<file path="src/rtl/config_stream_decoder_pkg.sv">
// Shared config-bus widths, payload types and register offsets for the
// config stream decoder.
package config_stream_decoder_pkg;

  localparam int AXI_ADDR_BITS  = 32;
  localparam int AXIL_DATA_BITS = 64;

  typedef logic [7:0] type_t;

  typedef struct packed {
    logic [63:0] vaddr;
    logic [31:0] size;
  } buffer_t;

  // Byte offsets from ADDR_BASE, one 8-byte slot per register.
  localparam logic [AXI_ADDR_BITS-1:0] REG_IN_SELECT  = 'h00;
  localparam logic [AXI_ADDR_BITS-1:0] REG_OUT_SELECT = 'h08;
  localparam logic [AXI_ADDR_BITS-1:0] REG_TYPE       = 'h10;
  localparam logic [AXI_ADDR_BITS-1:0] REG_VADDR      = 'h18;
  localparam logic [AXI_ADDR_BITS-1:0] REG_SIZE       = 'h20;
  localparam logic [AXI_ADDR_BITS-1:0] REG_ERR_CLEAR  = 'h28;

endpackage

</file>
<file path="src/rtl/config_stream_decoder_if.sv">
// Config write bus (no backpressure) and a generic ready/valid channel.
interface config_i;
  logic                                                 valid;
  logic [config_stream_decoder_pkg::AXI_ADDR_BITS-1:0]  addr;
  logic [config_stream_decoder_pkg::AXIL_DATA_BITS-1:0] data;

  modport s (input valid, addr, data);
  modport m (output valid, addr, data);
endinterface

interface ready_valid_i #(
  parameter int W = 1
);
  logic         valid;
  logic         ready;
  logic [W-1:0] data;

  modport m (output valid, data, input ready);
  modport s (input valid, data, output ready);
endinterface

</file>
<file path="src/rtl/config_stream_decoder_fifo.sv">
// Registered-head FIFO for one decoder output channel; a push into a full
// FIFO is dropped unless a pop frees a slot in the same cycle.
module config_fifo #(
  parameter type T     = logic,
  parameter int  DEPTH = 4
) (
  input  logic clk,
  input  logic rst,
  input  logic push,
  input  T     push_data,
  input  logic ready,
  output logic valid,
  output T     head,
  output logic drop
);

  localparam int PW = $clog2(DEPTH);
  localparam int CW = PW + 1;

  T              mem [DEPTH];
  logic [PW-1:0] wr_ptr;
  logic [PW-1:0] rd_ptr;
  logic [CW-1:0] count;
  logic [CW-1:0] count_next;
  logic          full;
  logic          pop;
  logic          accept;

  assign full   = (count == CW'(DEPTH));
  assign valid  = (count != '0);
  assign pop    = valid && ready;
  assign accept = push && (!full || pop);
  assign drop   = push && full && !pop;
  assign head   = mem[rd_ptr];

  always_comb begin
    // NOTE: default first so every path assigns count_next; no latch.
    count_next = count;
    unique case ({accept, pop})
      2'b10:   count_next = count + CW'(1);
      2'b01:   count_next = count - CW'(1);
      default: count_next = count;
    endcase
  end

  // NOTE: non-blocking assignments in clocked logic so every register
  // samples pre-edge values regardless of statement order.
  always_ff @(posedge clk) begin
    if (rst) begin
      wr_ptr <= '0;
      rd_ptr <= '0;
      count  <= '0;
    end else begin
      if (accept) wr_ptr <= wr_ptr + PW'(1);
      if (pop)    rd_ptr <= rd_ptr + PW'(1);
      count <= count_next;
    end
  end

  // NOTE: storage is deliberately not reset; the count alone defines which
  // entries are live, so stale contents are never presented as valid.
  always_ff @(posedge clk) begin
    if (accept) mem[wr_ptr] <= push_data;
  end

endmodule

</file>
<file path="src/rtl/config_stream_decoder.sv">
// Decodes config-bus writes into four queued ready/valid channels with sticky
// drop flags. The stream-type channel is named stream_type; `type` is reserved.
module config_stream_decoder
  import config_stream_decoder_pkg::*;
#(
  parameter logic [AXI_ADDR_BITS-1:0] ADDR_BASE    = '0,
  parameter int                       SELECT_WIDTH = 4,
  parameter int                       FIFO_DEPTH   = 4
) (
  input  logic         clk,
  input  logic         rst,
  config_i.s           cfg,
  ready_valid_i.m      in_select,
  ready_valid_i.m      out_select,
  ready_valid_i.m      stream_type,
  ready_valid_i.m      buffer,
  output logic [3:0]   err
);

  logic [AXI_ADDR_BITS-1:0] offset;
  logic                     wr;
  logic                     hit_in, hit_out, hit_type, hit_vaddr, hit_size, hit_clr;
  logic                     push_buf, size_orphan;
  logic [63:0]              vaddr_q;
  logic                     vaddr_pending;
  buffer_t                  buf_push_data;
  logic [3:0]               err_set, err_clr;

  logic [SELECT_WIDTH-1:0]  sel_data, in_head, out_head;
  type_t                    type_data, type_head;
  buffer_t                  buf_head;
  logic                     in_valid, out_valid, type_valid, buf_valid;
  logic                     in_drop, out_drop, type_drop, buf_drop;

  // A write coincident with reset is discarded outright.
  assign wr        = cfg.valid && !rst;
  assign offset    = cfg.addr - ADDR_BASE;
  assign hit_in    = wr && (offset == REG_IN_SELECT);
  assign hit_out   = wr && (offset == REG_OUT_SELECT);
  assign hit_type  = wr && (offset == REG_TYPE);
  assign hit_vaddr = wr && (offset == REG_VADDR);
  assign hit_size  = wr && (offset == REG_SIZE);
  assign hit_clr   = wr && (offset == REG_ERR_CLEAR);

  assign push_buf    = hit_size && vaddr_pending;
  assign size_orphan = hit_size && !vaddr_pending;

  assign sel_data      = cfg.data[SELECT_WIDTH-1:0];
  assign type_data     = type_t'(cfg.data[$bits(type_t)-1:0]);
  assign buf_push_data = '{vaddr: vaddr_q, size: cfg.data[31:0]};

  assign err_set = {buf_drop | size_orphan, type_drop, out_drop, in_drop};
  assign err_clr = hit_clr ? cfg.data[3:0] : 4'b0000;

  always_ff @(posedge clk) begin
    if (rst) begin
      vaddr_q       <= '0;
      vaddr_pending <= 1'b0;
      err           <= '0;
    end else begin
      if (hit_vaddr) begin
        vaddr_q       <= cfg.data[63:0];
        vaddr_pending <= 1'b1;
      end else if (hit_size) begin
        vaddr_pending <= 1'b0;
      end
      // Set wins over clear when both land in the same cycle.
      err <= (err & ~err_clr) | err_set;
    end
  end

  config_fifo #(.T(logic [SELECT_WIDTH-1:0]), .DEPTH(FIFO_DEPTH)) u_in_fifo (
    .clk(clk), .rst(rst), .push(hit_in), .push_data(sel_data),
    .ready(in_select.ready), .valid(in_valid), .head(in_head), .drop(in_drop)
  );

  config_fifo #(.T(logic [SELECT_WIDTH-1:0]), .DEPTH(FIFO_DEPTH)) u_out_fifo (
    .clk(clk), .rst(rst), .push(hit_out), .push_data(sel_data),
    .ready(out_select.ready), .valid(out_valid), .head(out_head), .drop(out_drop)
  );

  config_fifo #(.T(type_t), .DEPTH(FIFO_DEPTH)) u_type_fifo (
    .clk(clk), .rst(rst), .push(hit_type), .push_data(type_data),
    .ready(stream_type.ready), .valid(type_valid), .head(type_head), .drop(type_drop)
  );

  config_fifo #(.T(buffer_t), .DEPTH(FIFO_DEPTH)) u_buf_fifo (
    .clk(clk), .rst(rst), .push(push_buf), .push_data(buf_push_data),
    .ready(buffer.ready), .valid(buf_valid), .head(buf_head), .drop(buf_drop)
  );

  assign in_select.valid   = in_valid;
  assign in_select.data    = in_head;
  assign out_select.valid  = out_valid;
  assign out_select.data   = out_head;
  assign stream_type.valid = type_valid;
  assign stream_type.data  = type_head;
  assign buffer.valid      = buf_valid;
  assign buffer.data       = buf_head;

endmodule

</file>
<file path="src/flat_wrapper.sv">
// flat-port wrapper written by rule: the top's interface ports become plain ports
module config_stream_decoder_flat import config_stream_decoder_pkg::*;
#(
  parameter logic [AXI_ADDR_BITS-1:0] ADDR_BASE    = '0,
  parameter int                       SELECT_WIDTH = 4,
  parameter int                       FIFO_DEPTH   = 4
)
  (clk, rst, err, cfg_valid, cfg_addr, cfg_data, in_select_valid, in_select_data, in_select_ready, out_select_valid, out_select_data, out_select_ready, stream_type_valid, stream_type_data, stream_type_ready, buffer_valid, buffer_data, buffer_ready);
  config_i cfg_i ();
  ready_valid_i #(.W((4))) in_select_i ();
  ready_valid_i #(.W((4))) out_select_i ();
  ready_valid_i #(.W($bits(type_t))) stream_type_i ();
  ready_valid_i #(.W($bits(buffer_t))) buffer_i ();
  input  logic clk;
  input  logic rst;
  output logic [3:0] err;
  input wire logic [$bits(cfg_i.valid)-1:0] cfg_valid;
  input wire logic [$bits(cfg_i.addr)-1:0] cfg_addr;
  input wire logic [$bits(cfg_i.data)-1:0] cfg_data;
  output wire logic [$bits(in_select_i.valid)-1:0] in_select_valid;
  output wire logic [$bits(in_select_i.data)-1:0] in_select_data;
  input wire logic [$bits(in_select_i.ready)-1:0] in_select_ready;
  output wire logic [$bits(out_select_i.valid)-1:0] out_select_valid;
  output wire logic [$bits(out_select_i.data)-1:0] out_select_data;
  input wire logic [$bits(out_select_i.ready)-1:0] out_select_ready;
  output wire logic [$bits(stream_type_i.valid)-1:0] stream_type_valid;
  output wire logic [$bits(stream_type_i.data)-1:0] stream_type_data;
  input wire logic [$bits(stream_type_i.ready)-1:0] stream_type_ready;
  output wire logic [$bits(buffer_i.valid)-1:0] buffer_valid;
  output wire logic [$bits(buffer_i.data)-1:0] buffer_data;
  input wire logic [$bits(buffer_i.ready)-1:0] buffer_ready;
  assign cfg_i.valid = cfg_valid;
  assign cfg_i.addr = cfg_addr;
  assign cfg_i.data = cfg_data;
  assign in_select_valid = in_select_i.valid;
  assign in_select_data = in_select_i.data;
  assign in_select_i.ready = in_select_ready;
  assign out_select_valid = out_select_i.valid;
  assign out_select_data = out_select_i.data;
  assign out_select_i.ready = out_select_ready;
  assign stream_type_valid = stream_type_i.valid;
  assign stream_type_data = stream_type_i.data;
  assign stream_type_i.ready = stream_type_ready;
  assign buffer_valid = buffer_i.valid;
  assign buffer_data = buffer_i.data;
  assign buffer_i.ready = buffer_ready;
  config_stream_decoder #(.ADDR_BASE(ADDR_BASE), .SELECT_WIDTH(SELECT_WIDTH), .FIFO_DEPTH(FIFO_DEPTH)) u_core (.clk(clk), .rst(rst), .cfg(cfg_i), .in_select(in_select_i), .out_select(out_select_i), .stream_type(stream_type_i), .buffer(buffer_i), .err(err));
endmodule
</file>
<file path="config.mk">
export PLATFORM = asap7
export DESIGN_NAME = config_stream_decoder_flat
export DESIGN_NICKNAME = d
export VERILOG_FILES = /design/src/rtl/config_stream_decoder_pkg.sv /design/src/rtl/config_stream_decoder_if.sv /design/src/rtl/config_stream_decoder_fifo.sv /design/src/rtl/config_stream_decoder.sv /design/src/flat_wrapper.sv
export SDC_FILE = /design/constraint.sdc
export NUM_CORES = 1
export LEC_CHECK = 0
export ABC_AREA = 1
export BUFFER_PORTS_ARGS = -buffer_cell BUFx2_ASAP7_75t_R
export CORE_MARGIN = 1.5
export CORE_UTILIZATION = 50
export CORNER = WC
export CTS_CLUSTER_DIAMETER = 25
export DETAILED_ROUTE_END_ITERATION = 10
export PLACE_DENSITY_LB_ADDON = 0.25
export SYNTH_ARGS = -nofsm -noshare
export SYNTH_HDL_FRONTEND = slang
export SYNTH_SLANG_ARGS = --single-unit
</file>
<file path="constraint.sdc">
# times in ps, capacitances in fF
create_clock -name clk -period 590 [get_ports clk]
set_input_delay 118 -clock clk [delete_from_list [all_inputs] [get_ports clk]]
set_output_delay 118 -clock clk [all_outputs]
set_load 1 [all_outputs]
</file>
# Word-level counts from Yosys, hierarchy flattened
# Memories as Yosys holds them, arrays and structs flattened. A register that Yosys moved wholly into a read port is not among the register bits.
# Index checks and enable logic that the tools add are counted.
# W data, S select, Z words.
# word_totals
n_memories	4
elab_cells	128
regBits	97
in_bits	103
mem_bits_rw	448
# memory_table
memory	words	word_bits	rd	rd_ports_with_merged_regs	wr	line	text
u_core.u_buf_fifo.mem	4	96	1	1	1	config_stream_decoder_fifo.sv:20	T mem [DEPTH];
u_core.u_type_fifo.mem	4	8	1	1	1	config_stream_decoder_fifo.sv:20	
u_core.u_in_fifo.mem	4	4	1	1	1	config_stream_decoder_fifo.sv:20	
u_core.u_out_fifo.mem	4	4	1	1	1	config_stream_decoder_fifo.sv:20	
# op_classes
add_sub_neg	16
n_reduce_logical	49
mux	23
bitwise_logic	4
n_eq_ne	17
# op_table
operator	n
$eq A32 B5 Y1 const B	2
$eq A32 B6 Y1 const B	2
$eq A32 B4 Y1 const B	1
$logic_not A32 Y1	1
$logic_and A1 B1 Y1	25
$pmux W3 S2	4
$add A2 B1 Y2 const B	8
$mux W2	8
$add A3 B1 Y3 const B	4
$eq A3 B3 Y1 const B	4
$reduce_bool A3 Y1	4
$sub A3 B1 Y3 const B	4
$logic_not A1 Y1	10
$mux W1	10
$reduce_bool A2 Y1	5
$eq A2 B1 Y1 const B	4
$eq A2 B2 Y1 const B	4
$and A4 B4 Y4	1
$logic_or A1 B1 Y1	4
$mux W4	1
$not A4 Y4	1
$or A4 B4 Y4	1
$or A1 B1 Y1	1

# Depth between registers and ports, before layout
# Gate-level depths: netlist (run 1).
# logic_depth
depth_word	8
depth_mapped	13
depth_no_buf	11

# By module
# A second synthesis (run 1) with hierarchy kept.
# hier_totals
cells_unflattened	2729
hier_area_um2	364.048
# modules_own_cells
module	cells_per_inst	area_per_inst_um2	seq_area_each_um2	n_inst
config_fifo (u_core.u_buf_fifo)	1833	244.769	114.599	1
config_stream_decoder	436	58.495	20.120	1
config_fifo (u_core.u_type_fifo)	204	26.973	11.956	1
config_fifo (u_core.u_out_fifo)	130	17.029	7.290	1
config_fifo (u_core.u_in_fifo)	126	16.782	7.290	1

# Least setup slack after synthesis (run 1)
# No wires, ideal clock.
# synth_timing
path_kind	input-to-reg
startpoint	input port rst
endpoint	memory u_core.u_buf_fifo.mem[1][1] (netlist bit)
path_stages	13
path_buffers	3
setup_slack_ps	64.5
setup_time_ps	28.4
arrival_time_ps	497.1
cell_sequence	BUFx6f INVx4 AND2x4 NAND3x2 INVx3 NAND2x2 NOR2x2 NAND2x2 NOR2x2 BUFx12f BUFx12f NOR2x1 AO21x2
# synth_between
elab_chain_cells	7
# synth_lines
item	line	text
start: declaration	flat_wrapper.sv:15	input logic rst;
$logic_not A1 Y1	config_stream_decoder.sv:36	assign wr = cfg.valid && !rst;
$logic_and A1 B1 Y1	config_stream_decoder.sv:36	
$logic_and A1 B1 Y1	config_stream_decoder.sv:42	assign hit_size = wr && (offset == REG_SIZE);
$logic_and A1 B1 Y1	config_stream_decoder.sv:45	assign push_buf = hit_size && vaddr_pending;
$logic_and A1 B1 Y1	config_stream_decoder_fifo.sv:32	assign accept = push && (!full || pop);
$mux W1	config_stream_decoder_fifo.sv:63	if (accept) mem[wr_ptr] <= push_data;
$mux W1 (implied by the code)	config_stream_decoder_fifo.sv:63	
end: declaration	config_stream_decoder_fifo.sv:20	
# Every way passes these cells.

==> impl_metrics.yaml, run 1 <==
synthesis:
  async_reset_ff_frac: 0
  yosys.cell_count.top_type: "AO21x1_ASAP7_75t_R"
  number_of_warning_messages_in_the_yosys_log: 1
  post_synth_most_frequent_cells: "AO21x1_ASAP7_75t_R (696), DFFHQNx1_ASAP7_75t_R (553), NOR2x1_ASAP7_75t_R (458), NAND2x1_ASAP7_75t_R (221), BUFx2_ASAP7_75t_R (184)"
  syn_nets: 2850
  ys.flop_type: "DFFHQNx1_ASAP7_75t_R"
  synth_area_leader_cell: "DFFHQNx1_ASAP7_75t_R"
  yosys_register_bits: 553
  yosysSeqAreaShare: 0.4495
  synth_area_per_cell_um2: 0.1306
  yosys.area.top_type_share: 0.4495
  netlist_area_um2: 358.7
  synth_top_cells_by_area: "DFFHQNx1_ASAP7_75t_R (45%), AO21x1_ASAP7_75t_R (17%), NOR2x1_ASAP7_75t_R (11%)"
  synthesis.instances: 2747
  synth.lib_cells_used.distinct: 28
die:
  die_w_um: 29.78
  die_area_um2: 887.1
  num_io_pins: 223
  floorplan.core_area_um2: 707.3
  die_height_um: 29.78
  placement_rows: 98
  start_util: 0.5072
routing:
  drc: 0
  routedWlPerCell_um: 2.544
  final_antenna_net_count: 0
  dr_total_vias: 23724
  finalWirelength_um: 7949
  post_drt_via_cell_ratio: 7.592
  dr.pass1.iters: 4
  detail_route.iter0.violations: 555
cts:
  clock_latency_on_the_worst_skew_pair_ps: 151
  cts_root_buffer: "BUFx8_ASAP7_75t_R"
  tritoncts: "built"
  number_of_hold_buffers_added_after_cts: 0
  htree_levels: 1
  worst_setup_hold_path_clk_slew_ps: 26
  clk_path_buf_depth: 3
  cts_buffers: 31
  numClockSinks: 553
global_routing:
  grtUsageTotal: 0.1022
  grt_first_pass_wirelength_um: 12010
  via_count_of_the_first_global_routing_pass: 21915
  grt_start_max_net_pins: 91
  grt_remaining_overflow: 0
finish:
  area_delta_synth_final_pct: 8.267
  layout.cell_area.non_filler_um2: 388.4
  final_net_count: 2957
  antenna_cells_inserted: 0
  layout-drive-gt1-share: 0.2435
  post_layout_nonfiller_instances: 3125
  utilization: 0.5491
critical_path:
  critical_path_rt_ps: 472
  critical_path_arrival_ps: 503
  cp-end-kind: "output port"
  critical_path_source_type: "flop"
  setup.worst_path.class: "flop to output port"
  critical_path_peak_fanout: 9
placed_design:
  detailed_place_hpwl_um: 4935
  globalplace.congestion: 0.5499
  buffer_ports.inserted: 222
  place_worst_setup_slack_ps: 9.221
  place_area_um2: 365.6
  dpl.cell_count: 3040
timing:
  hold_viol_final: 0
  setup_violations: 96
  totalNegativeSetupSlack_ps: -1863
  timing.final.ws_setup_ps: -30.58
  worstMarginPinSlew_ps: 260.7
  max_freq_mhz: 1611
  grt_setup_unrepaired: "yes"
  worst_slew_margin_rel: 0.1852
  min_period_ps: 620.6
  final.period_utilization: 1.052
  fin_worst_skew_ps: 17.40
  final_max_slew_violation_count: 0
  hold_slack_ps: 8.033
status:
  outcome: "complete, but fails checks"
  failed_checks: "negative setup slack"
power_and_ir_drop:
  worst_ir_drop_vdd_uv: 3590
  post-layout-total-power_mw: 2.128
  power.switching_mw: 0.6146
  power-per-cell-area_nw_per_um2: 5478
  switching_share: 0.2889
  p_int_mw: 1.507
  comb_power_share: 0.257
  power.static_leakage_nw: 5567
  proportion_of_power_drawn_by_flip_flops_and_latches: 0.435
  power.clock.fraction: 0.308
hold_path:
  class_of_the_most_critical_hold_timing_path: "input port to flop"
flow_run:
  drv.max_cap_violation_count: 0
cell type report:
| type | instances | area [um2] |
|---|---|---|
| tap | 246 | 7.173 |
| fill | 3568 | 318.9 |
| timing repair inverter | 1 | 0.1166 |
| clock inverter | 10 | 1.166 |
| inverter | 138 | 6.386 |
| timing repair buffer | 334 | 34.31 |
| clock buffer | 48 | 12.20 |
| multi-input combinational | 1795 | 165.7 |
| sequential | 553 | 161.4 |
flip-flops by register name (all words and copies together), names as in the netlist, 3 cells and up, named ones only:
name and flops:
u_core.u_in_fifo.mem 16, u_core.u_in_fifo.count 3, u_core.vaddr_q 64, u_core.u_buf_fifo.mem 384, u_core.u_out_fifo.count 3, u_core.err 4
u_core.u_type_fifo.count 3, u_core.u_buf_fifo.count 3, u_core.u_out_fifo.mem 16, u_core.u_type_fifo.mem 32
cells in the final DEF, fill, tap and decap left out, types with 2 or more instances in the layout:
cell type and count:
BUFx12f_ASAP7_75t_R 19, NOR2x1_ASAP7_75t_R 458, BUFx6f_ASAP7_75t_R 32, INVx4_ASAP7_75t_R 2, OAI21x1_ASAP7_75t_R 53, NAND2x1_ASAP7_75t_R 221
NOR3x1_ASAP7_75t_R 4, OA211x2_ASAP7_75t_R 64, OR3x1_ASAP7_75t_R 16, BUFx4f_ASAP7_75t_R 11, OA21x2_ASAP7_75t_R 21, NOR2x2_ASAP7_75t_R 4
INVx6_ASAP7_75t_R 3, NAND2x2_ASAP7_75t_R 3, AND2x2_ASAP7_75t_R 17, BUFx10_ASAP7_75t_R 7, BUFx24_ASAP7_75t_R 2, AND3x1_ASAP7_75t_R 20
BUFx16f_ASAP7_75t_R 36, AO21x1_ASAP7_75t_R 696, XOR2x2_ASAP7_75t_R 3, AO21x2_ASAP7_75t_R 180, BUFx2_ASAP7_75t_R 192, BUFx8_ASAP7_75t_R 4
AOI21x1_ASAP7_75t_R 30, INVx3_ASAP7_75t_R 6, DFFHQNx2_ASAP7_75t_R 3, BUFx3_ASAP7_75t_R 75, BUFx5_ASAP7_75t_R 4, DFFHQNx3_ASAP7_75t_R 2
INVx2_ASAP7_75t_R 4, DFFHQNx1_ASAP7_75t_R 548, INVx1_ASAP7_75t_R 130
timing repair:
action	CTS	global route
cloned	15	7
gates resized for setup	141	30
endpoints found under the setup margin	112	109
setup buffers	3	3
pin swaps	18	14
power by group through the flow:
| stage | Combinational [mW] | Sequential (mW) | Clock, mW |
|---|---|---|---|
| after global routing | 0.572 | 0.927 | 0.684 |
| after floorplan | 0.332 | 0.949 | 0 |
| after CTS | 0.516 | 0.926 | 0.658 |
| final | 0.547 | 0.926 | 0.655 |
| after global placement | 0.409 | 0.955 | 0 |
| after detailed placement | 0.412 | 0.955 | 0 |
per-layer routing:
metal | track usage | vias to the layer above | share of wire | wire length, um
M1 | - | 9230 | - | -
M2 | 0.2521 | 12959 | 0.40 | 3186
M3 | 0.2067 | 1363 | 0.48 | 3779
M4 | 0.02314 | 172 | 0.10 | 824
M5 | 0.01528 | 0 | 0.020 | 159
M6 | 0 | 0 | 0 | 0
M7 | 0 | - | 0 | 0
cell families after synthesis:
family | Yosys count | synth area share
AOI/OAI and AO/OA | 1045 | 0.2752
DFF | 553 | 0.4495
xor gates and xnor gates | 4 | 0.001788
and+or+nand+nor | 746 | 0.1848
buffers and inverters | 399 | 0.08865
worst paths after layout:
check,slack [ps],cells after the start,to,from
worst max-delay path,-31,7,buffer_data[46],flop
worst min-delay path,8,2,u_core.u_buf_fifo.mem[2][13],cfg_data[13]
worst max register to register,78,7,u_core.u_buf_fifo.mem[2][24],u_core.u_buf_fifo.count[0]
worst min register to register,78,1,u_core.u_out_fifo.mem[2][3],u_core.u_out_fifo.mem[2][3]
worst max-delay path, cell delays in order (launching register included):
cell and delay [ps]:
DFFHQNx3_ASAP7_75t_R 107, BUFx12f_ASAP7_75t_R 44, INVx13_ASAP7_75t_R 22, BUFx16f_ASAP7_75t_R 37, AO21x1_ASAP7_75t_R 33, AO21x1_ASAP7_75t_R 35, NAND2x1_ASAP7_75t_R 32, BUFx3_ASAP7_75t_R 37
No activity file was read; power rests on OpenSTA's default activity.
==> inputs of run 2 (changes only) <==
--- a/constraint.sdc
+++ b/constraint.sdc
@@ -4,2 +4,2 @@
 set_output_delay 118 -clock clk [all_outputs]
-set_load 1 [all_outputs]
+set_load 10 [all_outputs]
==> impl_metrics.yaml, run 2 (synthesized netlist as in run 1, its figures left out) <==
placed_design:
  place_worst_setup_slack_ps: 10.17
  detailed_place_hpwl_um: 4943
  place_area_um2: 366.5
  dpl.cell_count: 3048
  globalplace.congestion: 0.5440
  buffer_ports.inserted: 222
timing:
  min_period_ps: 641.8
  worst_slew_margin_rel: 0.2943
  setup_violations: 96
  worstMarginPinSlew_ps: 225.8
  timing.final.ws_setup_ps: -51.84
  grt_setup_unrepaired: "yes"
  fin_worst_skew_ps: 16.88
  hold_viol_final: 0
  totalNegativeSetupSlack_ps: -3916
  final_max_slew_violation_count: 0
  hold_slack_ps: 13.64
  final.period_utilization: 1.088
  max_freq_mhz: 1558
global_routing:
  grt_first_pass_wirelength_um: 12020
  grt_remaining_overflow: 0
  grt_start_max_net_pins: 91
  grtUsageTotal: 0.1023
  via_count_of_the_first_global_routing_pass: 22131
routing:
  drc: 0
  finalWirelength_um: 7910
  final_antenna_net_count: 0
  routedWlPerCell_um: 2.517
  dr.pass1.iters: 4
  post_drt_via_cell_ratio: 7.563
  dr_total_vias: 23771
  detail_route.iter0.violations: 551
power_and_ir_drop:
  post-layout-total-power_mw: 2.254
  worst_ir_drop_vdd_uv: 3398
  power-per-cell-area_nw_per_um2: 5701
  power.static_leakage_nw: 5824
die:
  placement_rows: 98
  num_io_pins: 223
  die_w_um: 29.78
  die_height_um: 29.78
  die_area_um2: 887.1
  start_util: 0.5072
  floorplan.core_area_um2: 707.3
finish:
  layout.cell_area.non_filler_um2: 395.4
  antenna_cells_inserted: 0
  utilization: 0.5590
  largest_registers: "u_core.u_buf_fifo.mem: 384 flops, u_core.vaddr_q: 64 flops, u_core.u_type_fifo.mem: 32 flops"
  most_common_cell_after_layout_fill_and_taps_aside: "AO21x1_ASAP7_75t_R"
  top_library_cells_by_usage_in_the_layout_fill_and_taps_aside: "AO21x1_ASAP7_75t_R (696), DFFHQNx1_ASAP7_75t_R (549), NOR2x1_ASAP7_75t_R (458), NAND2x1_ASAP7_75t_R (221), AO21x2_ASAP7_75t_R (180)"
  area_delta_synth_final_pct: 10.23
  layout-drive-gt1-share: 0.2475
  final_net_count: 2977
  top_register: "u_core.u_buf_fifo.mem"
  post_layout_nonfiller_instances: 3143
  largest_reg_flops: 384
hold_path:
  timing.hold.worst_path_depth: 2
  hold_path_end: "u_core.u_buf_fifo.mem[2][14]"
  worstHoldStart: "cfg_data[14]"
  class_of_the_most_critical_hold_timing_path: "input port to flop"
cts:
  worst_setup_hold_path_clk_slew_ps: 24
  tritoncts: "built"
  htree_levels: 1
  number_of_hold_buffers_added_after_cts: 0
  cts_root_buffer: "BUFx8_ASAP7_75t_R"
  clk_path_buf_depth: 3
  clock_latency_on_the_worst_skew_pair_ps: 148
  numClockSinks: 553
  cts_buffers: 31
critical_path:
  critical_path_rt_ps: 472
  crit_path_cell_chain: "BUFx6f -> BUFx3 -> BUFx10 -> AO21x1 -> NAND2x1 -> BUFx6f"
  rr_endpoint: "u_core.u_buf_fifo.mem[2][47]"
  crit_slowest_cell: "DFFHQNx3_ASAP7_75t_R"
  critical_path_peak_fanout: 37
  regToRegSetupSlack_ps: 84
  setup.worst_path.class: "flop to output port"
  ff2ff_path_depth: 7
  cp_slowest_stage_delay_ps: 120
  cp-end-kind: "output port"
  critical_path_source_type: "flop"
  path_common_cell: "BUFx6f_ASAP7_75t_R"
  critical_path_arrival_ps: 524
  worstReg2RegStart: "u_core.u_buf_fifo.count[0]"
status:
  failed_checks: "negative setup slack"
  outcome: "complete, but fails checks"
flow_run:
  drv.max_cap_violation_count: 0
==> run 2: worst max-delay path by stage <==
stage          cells after the start                      endpoint
6_report                           6               buffer_data[28]
5_1_grt                            6               buffer_data[49]
4_1_cts                            7               buffer_data[35]
3_5_place_dp                      14  u_core.u_buf_fifo.mem[1][35]
3_3_place_gp                      14  u_core.u_buf_fifo.mem[1][38]
2_1_floorplan                     13   u_core.u_buf_fifo.mem[1][1]
==> run 2: what timing repair did <==
action                                  4_1_cts  5_1_grt
cloned                                       17        5
resized for setup                           358       40
setup buffers                                11        7
pin swaps                                    37       23
endpoints found under the setup margin      112      108
==> run 2: metal layers <==
| layer | global-route usage | vias to the layer above | part of all wire | wire (um) |
|---|---|---|---|---|
| M4 | 0.02160 | 185 | 0.099 | 784 |
| M6 | 0 | 0 | 0 | 0 |
| M7 | 0 | - | 0 | 0 |
| M1 | - | 9268 | - | - |
| M5 | 0.01768 | 0 | 0.025 | 201 |
| M2 | 0.2508 | 13004 | 0.40 | 3172 |
| M3 | 0.2076 | 1314 | 0.47 | 3752 |
==> run 2: power by group <==
group / leakage [nW] / switching [mW] / internal (mW)
clock network: 267 / 0.301 / 0.338
logic: 3800 / 0.410 / 0.276
registers: 1760 / 0.0183 / 0.905
==> run 2: critical path, delay by kind of cell (launching register included) <==
kind                   cells  cell delay [ps]
AND/OR/NAND/NOR            1               30
AO/OA/AOI/OAI              1               50
buffers and inverters      4              149
flip-flops                 1              120
==> run 2: layout make-up <==
type,instances,area [um2]
Fill cell,3536,311.9
Multi-Input combinational cell,1795,165.7
Sequential cell,553,161.3
Timing Repair Buffer,354,41.73
Clock buffer,49,12.07
Tap cell,246,7.173
Inverter,138,6.444
Clock inverter,7,0.8894
Timing Repair inverter,1,0.08748
==> inputs of run 3 (changes only) <==
- CORE_UTILIZATION: 50 -> 35
==> impl_metrics.yaml, run 3 (synthesized netlist as in run 1, its figures left out) <==
status:
  outcome: "complete, but fails checks"
  failed_checks: "negative setup slack"
placed_design:
  dpl.cell_count: 3102
  buffer_ports.inserted: 222
  globalplace.congestion: 0.5476
  place_worst_setup_slack_ps: 2.747
  detailed_place_hpwl_um: 5511
die:
  die_w_um: 35.01
  placement_rows: 118
  num_io_pins: 223
  floorplan.core_area_um2: 1019
  die_area_um2: 1226
  start_util: 0.3522
  die_height_um: 35.01
cts:
  numClockSinks: 553
  cts_buffers: 35
  worst_setup_hold_path_clk_slew_ps: 23
  cts_root_buffer: "BUFx8_ASAP7_75t_R"
  clock_latency_on_the_worst_skew_pair_ps: 131
  tritoncts: "built"
  htree_levels: 2
  number_of_hold_buffers_added_after_cts: 0
  clk_path_buf_depth: 3
power_and_ir_drop:
  post-layout-total-power_mw: 2.284
  power.static_leakage_nw: 5788
  power-per-cell-area_nw_per_um2: 5761
  worst_ir_drop_vdd_uv: 2445
routing:
  dr_total_vias: 23587
  post_drt_via_cell_ratio: 7.403
  dr.pass1.iters: 4
  finalWirelength_um: 8479
  drc: 0
  routedWlPerCell_um: 2.661
  final_antenna_net_count: 0
  detail_route.iter0.violations: 603
finish:
  most_common_cell_after_layout_fill_and_taps_aside: "AO21x1_ASAP7_75t_R"
  antenna_cells_inserted: 0
  top_register: "u_core.u_buf_fifo.mem"
  top_library_cells_by_usage_in_the_layout_fill_and_taps_aside: "AO21x1_ASAP7_75t_R (696), DFFHQNx1_ASAP7_75t_R (549), NOR2x1_ASAP7_75t_R (458), NAND2x1_ASAP7_75t_R (221), AO21x2_ASAP7_75t_R (180)"
  utilization: 0.3893
  post_layout_nonfiller_instances: 3186
  area_delta_synth_final_pct: 10.53
  area.sequential_um2: 161.3
  largest_reg_flops: 384
  multi_input_comb_area_um2: 165.7
  largest_registers: "u_core.u_buf_fifo.mem: 384 flops, u_core.vaddr_q: 64 flops, u_core.u_type_fifo.mem: 32 flops"
  layout-drive-gt1-share: 0.2457
  final_net_count: 2969
  filler_cell_count: 4775
critical_path:
  critical_path_arrival_ps: 529
  critical_path_source_type: "flop"
  worstReg2RegStart: "u_core.u_buf_fifo.count[0]"
  critical_path_rt_ps: 472
  cp-end-kind: "output port"
  setup.worst_path.class: "flop to output port"
  critical_path_peak_fanout: 29
  regToRegSetupSlack_ps: 84
timing:
  max_freq_mhz: 1546
  min_period_ps: 646.6
  setup_violations: 96
  final.period_utilization: 1.096
  timing.final.ws_setup_ps: -56.64
  fin_worst_skew_ps: 11.99
  worst_slew_margin_rel: 0.2823
  grt_setup_unrepaired: "yes"
  final_max_slew_violation_count: 0
  hold_viol_final: 0
  worstMarginPinSlew_ps: 229.7
flow_run:
  drv.max_cap_violation_count: 0
global_routing:
  grt_first_pass_wirelength_um: 12380
  grtUsageTotal: 0.07839
  grt_start_max_net_pins: 91
  via_count_of_the_first_global_routing_pass: 21629
  grt_remaining_overflow: 0
hold_path:
  worstHoldStart: "cfg_data[14]"
  class_of_the_most_critical_hold_timing_path: "input port to flop"
## run 3: cell count changes in the layout (fill, tap and decap cells not counted), sizes merged
cell	before	now
CKINVDC	1	2
BUF	403	395
## run 3: cell type report
cell class	count	area share
Clock inverter	7	0.002905
Inverter	138	0.01589
Sequential cell	553	0.4069
Multi-Input combinational cell	1795	0.4178
Clock buffer	54	0.03479
Tap cell	296	0.02177
Timing Repair inverter	2	0.0005516
Timing Repair Buffer	341	0.09933
## run 3: what timing repair did
action | 4_1_cts | 5_1_grt
gates resized for setup | 332 | 37
setup endpoints to repair | 110 | 108
setup buffers | 7 | 2
hold endpoints to repair | 0 | 0
pin swaps | 23 | 41
gates cloned | 6 | 8
## run 3: worst paths after layout
path / end / cells past startpoint
max: buffer_data[81] / 6
min: u_core.u_buf_fifo.mem[0][14] / 2
max reg2reg: u_core.u_buf_fifo.mem[3][47] / 8
min reg2reg: u_core.u_in_fifo.mem[2][0] / 1
## run 3: critical path: stages (launching register included)
cell and delay [ps]:
DFFHQNx3_ASAP7_75t_R 146, BUFx12f_ASAP7_75t_R 50, BUFx12f_ASAP7_75t_R 38, AO21x1_ASAP7_75t_R 38, AO21x1_ASAP7_75t_R 36, NAND2x1_ASAP7_75t_R 31
BUFx6f_ASAP7_75t_R 43
## run 3: stage by stage
stage               setup TNS (ps)  hold slack, ps  cell area [um2]
global route                 -6266           20.87            396.5
finish                       -4177           30.12            396.5
detailed placement               0           77.43            368.9
global placement                 0           77.20            368.9
CTS                          -4324           22.24            394.0
floorplan                        0           74.35            358.7
## run 3: power by group
part	switching [mW]	leakage [nW]	total (mW)	internal (mW)
clock network	0.316	306	0.701	0.385
logic	0.402	3720	0.654	0.248
registers	0.0210	1760	0.929	0.906
## run 3: per-layer routing
metal  track usage  vias up  wire length, um
M1               -     9253                -
M2          0.1908    13019             3543
M7               0        -                0
M3          0.1536     1141             3941
M5         0.01450        2              219
M4         0.02360      172              772
M6               0        0                2
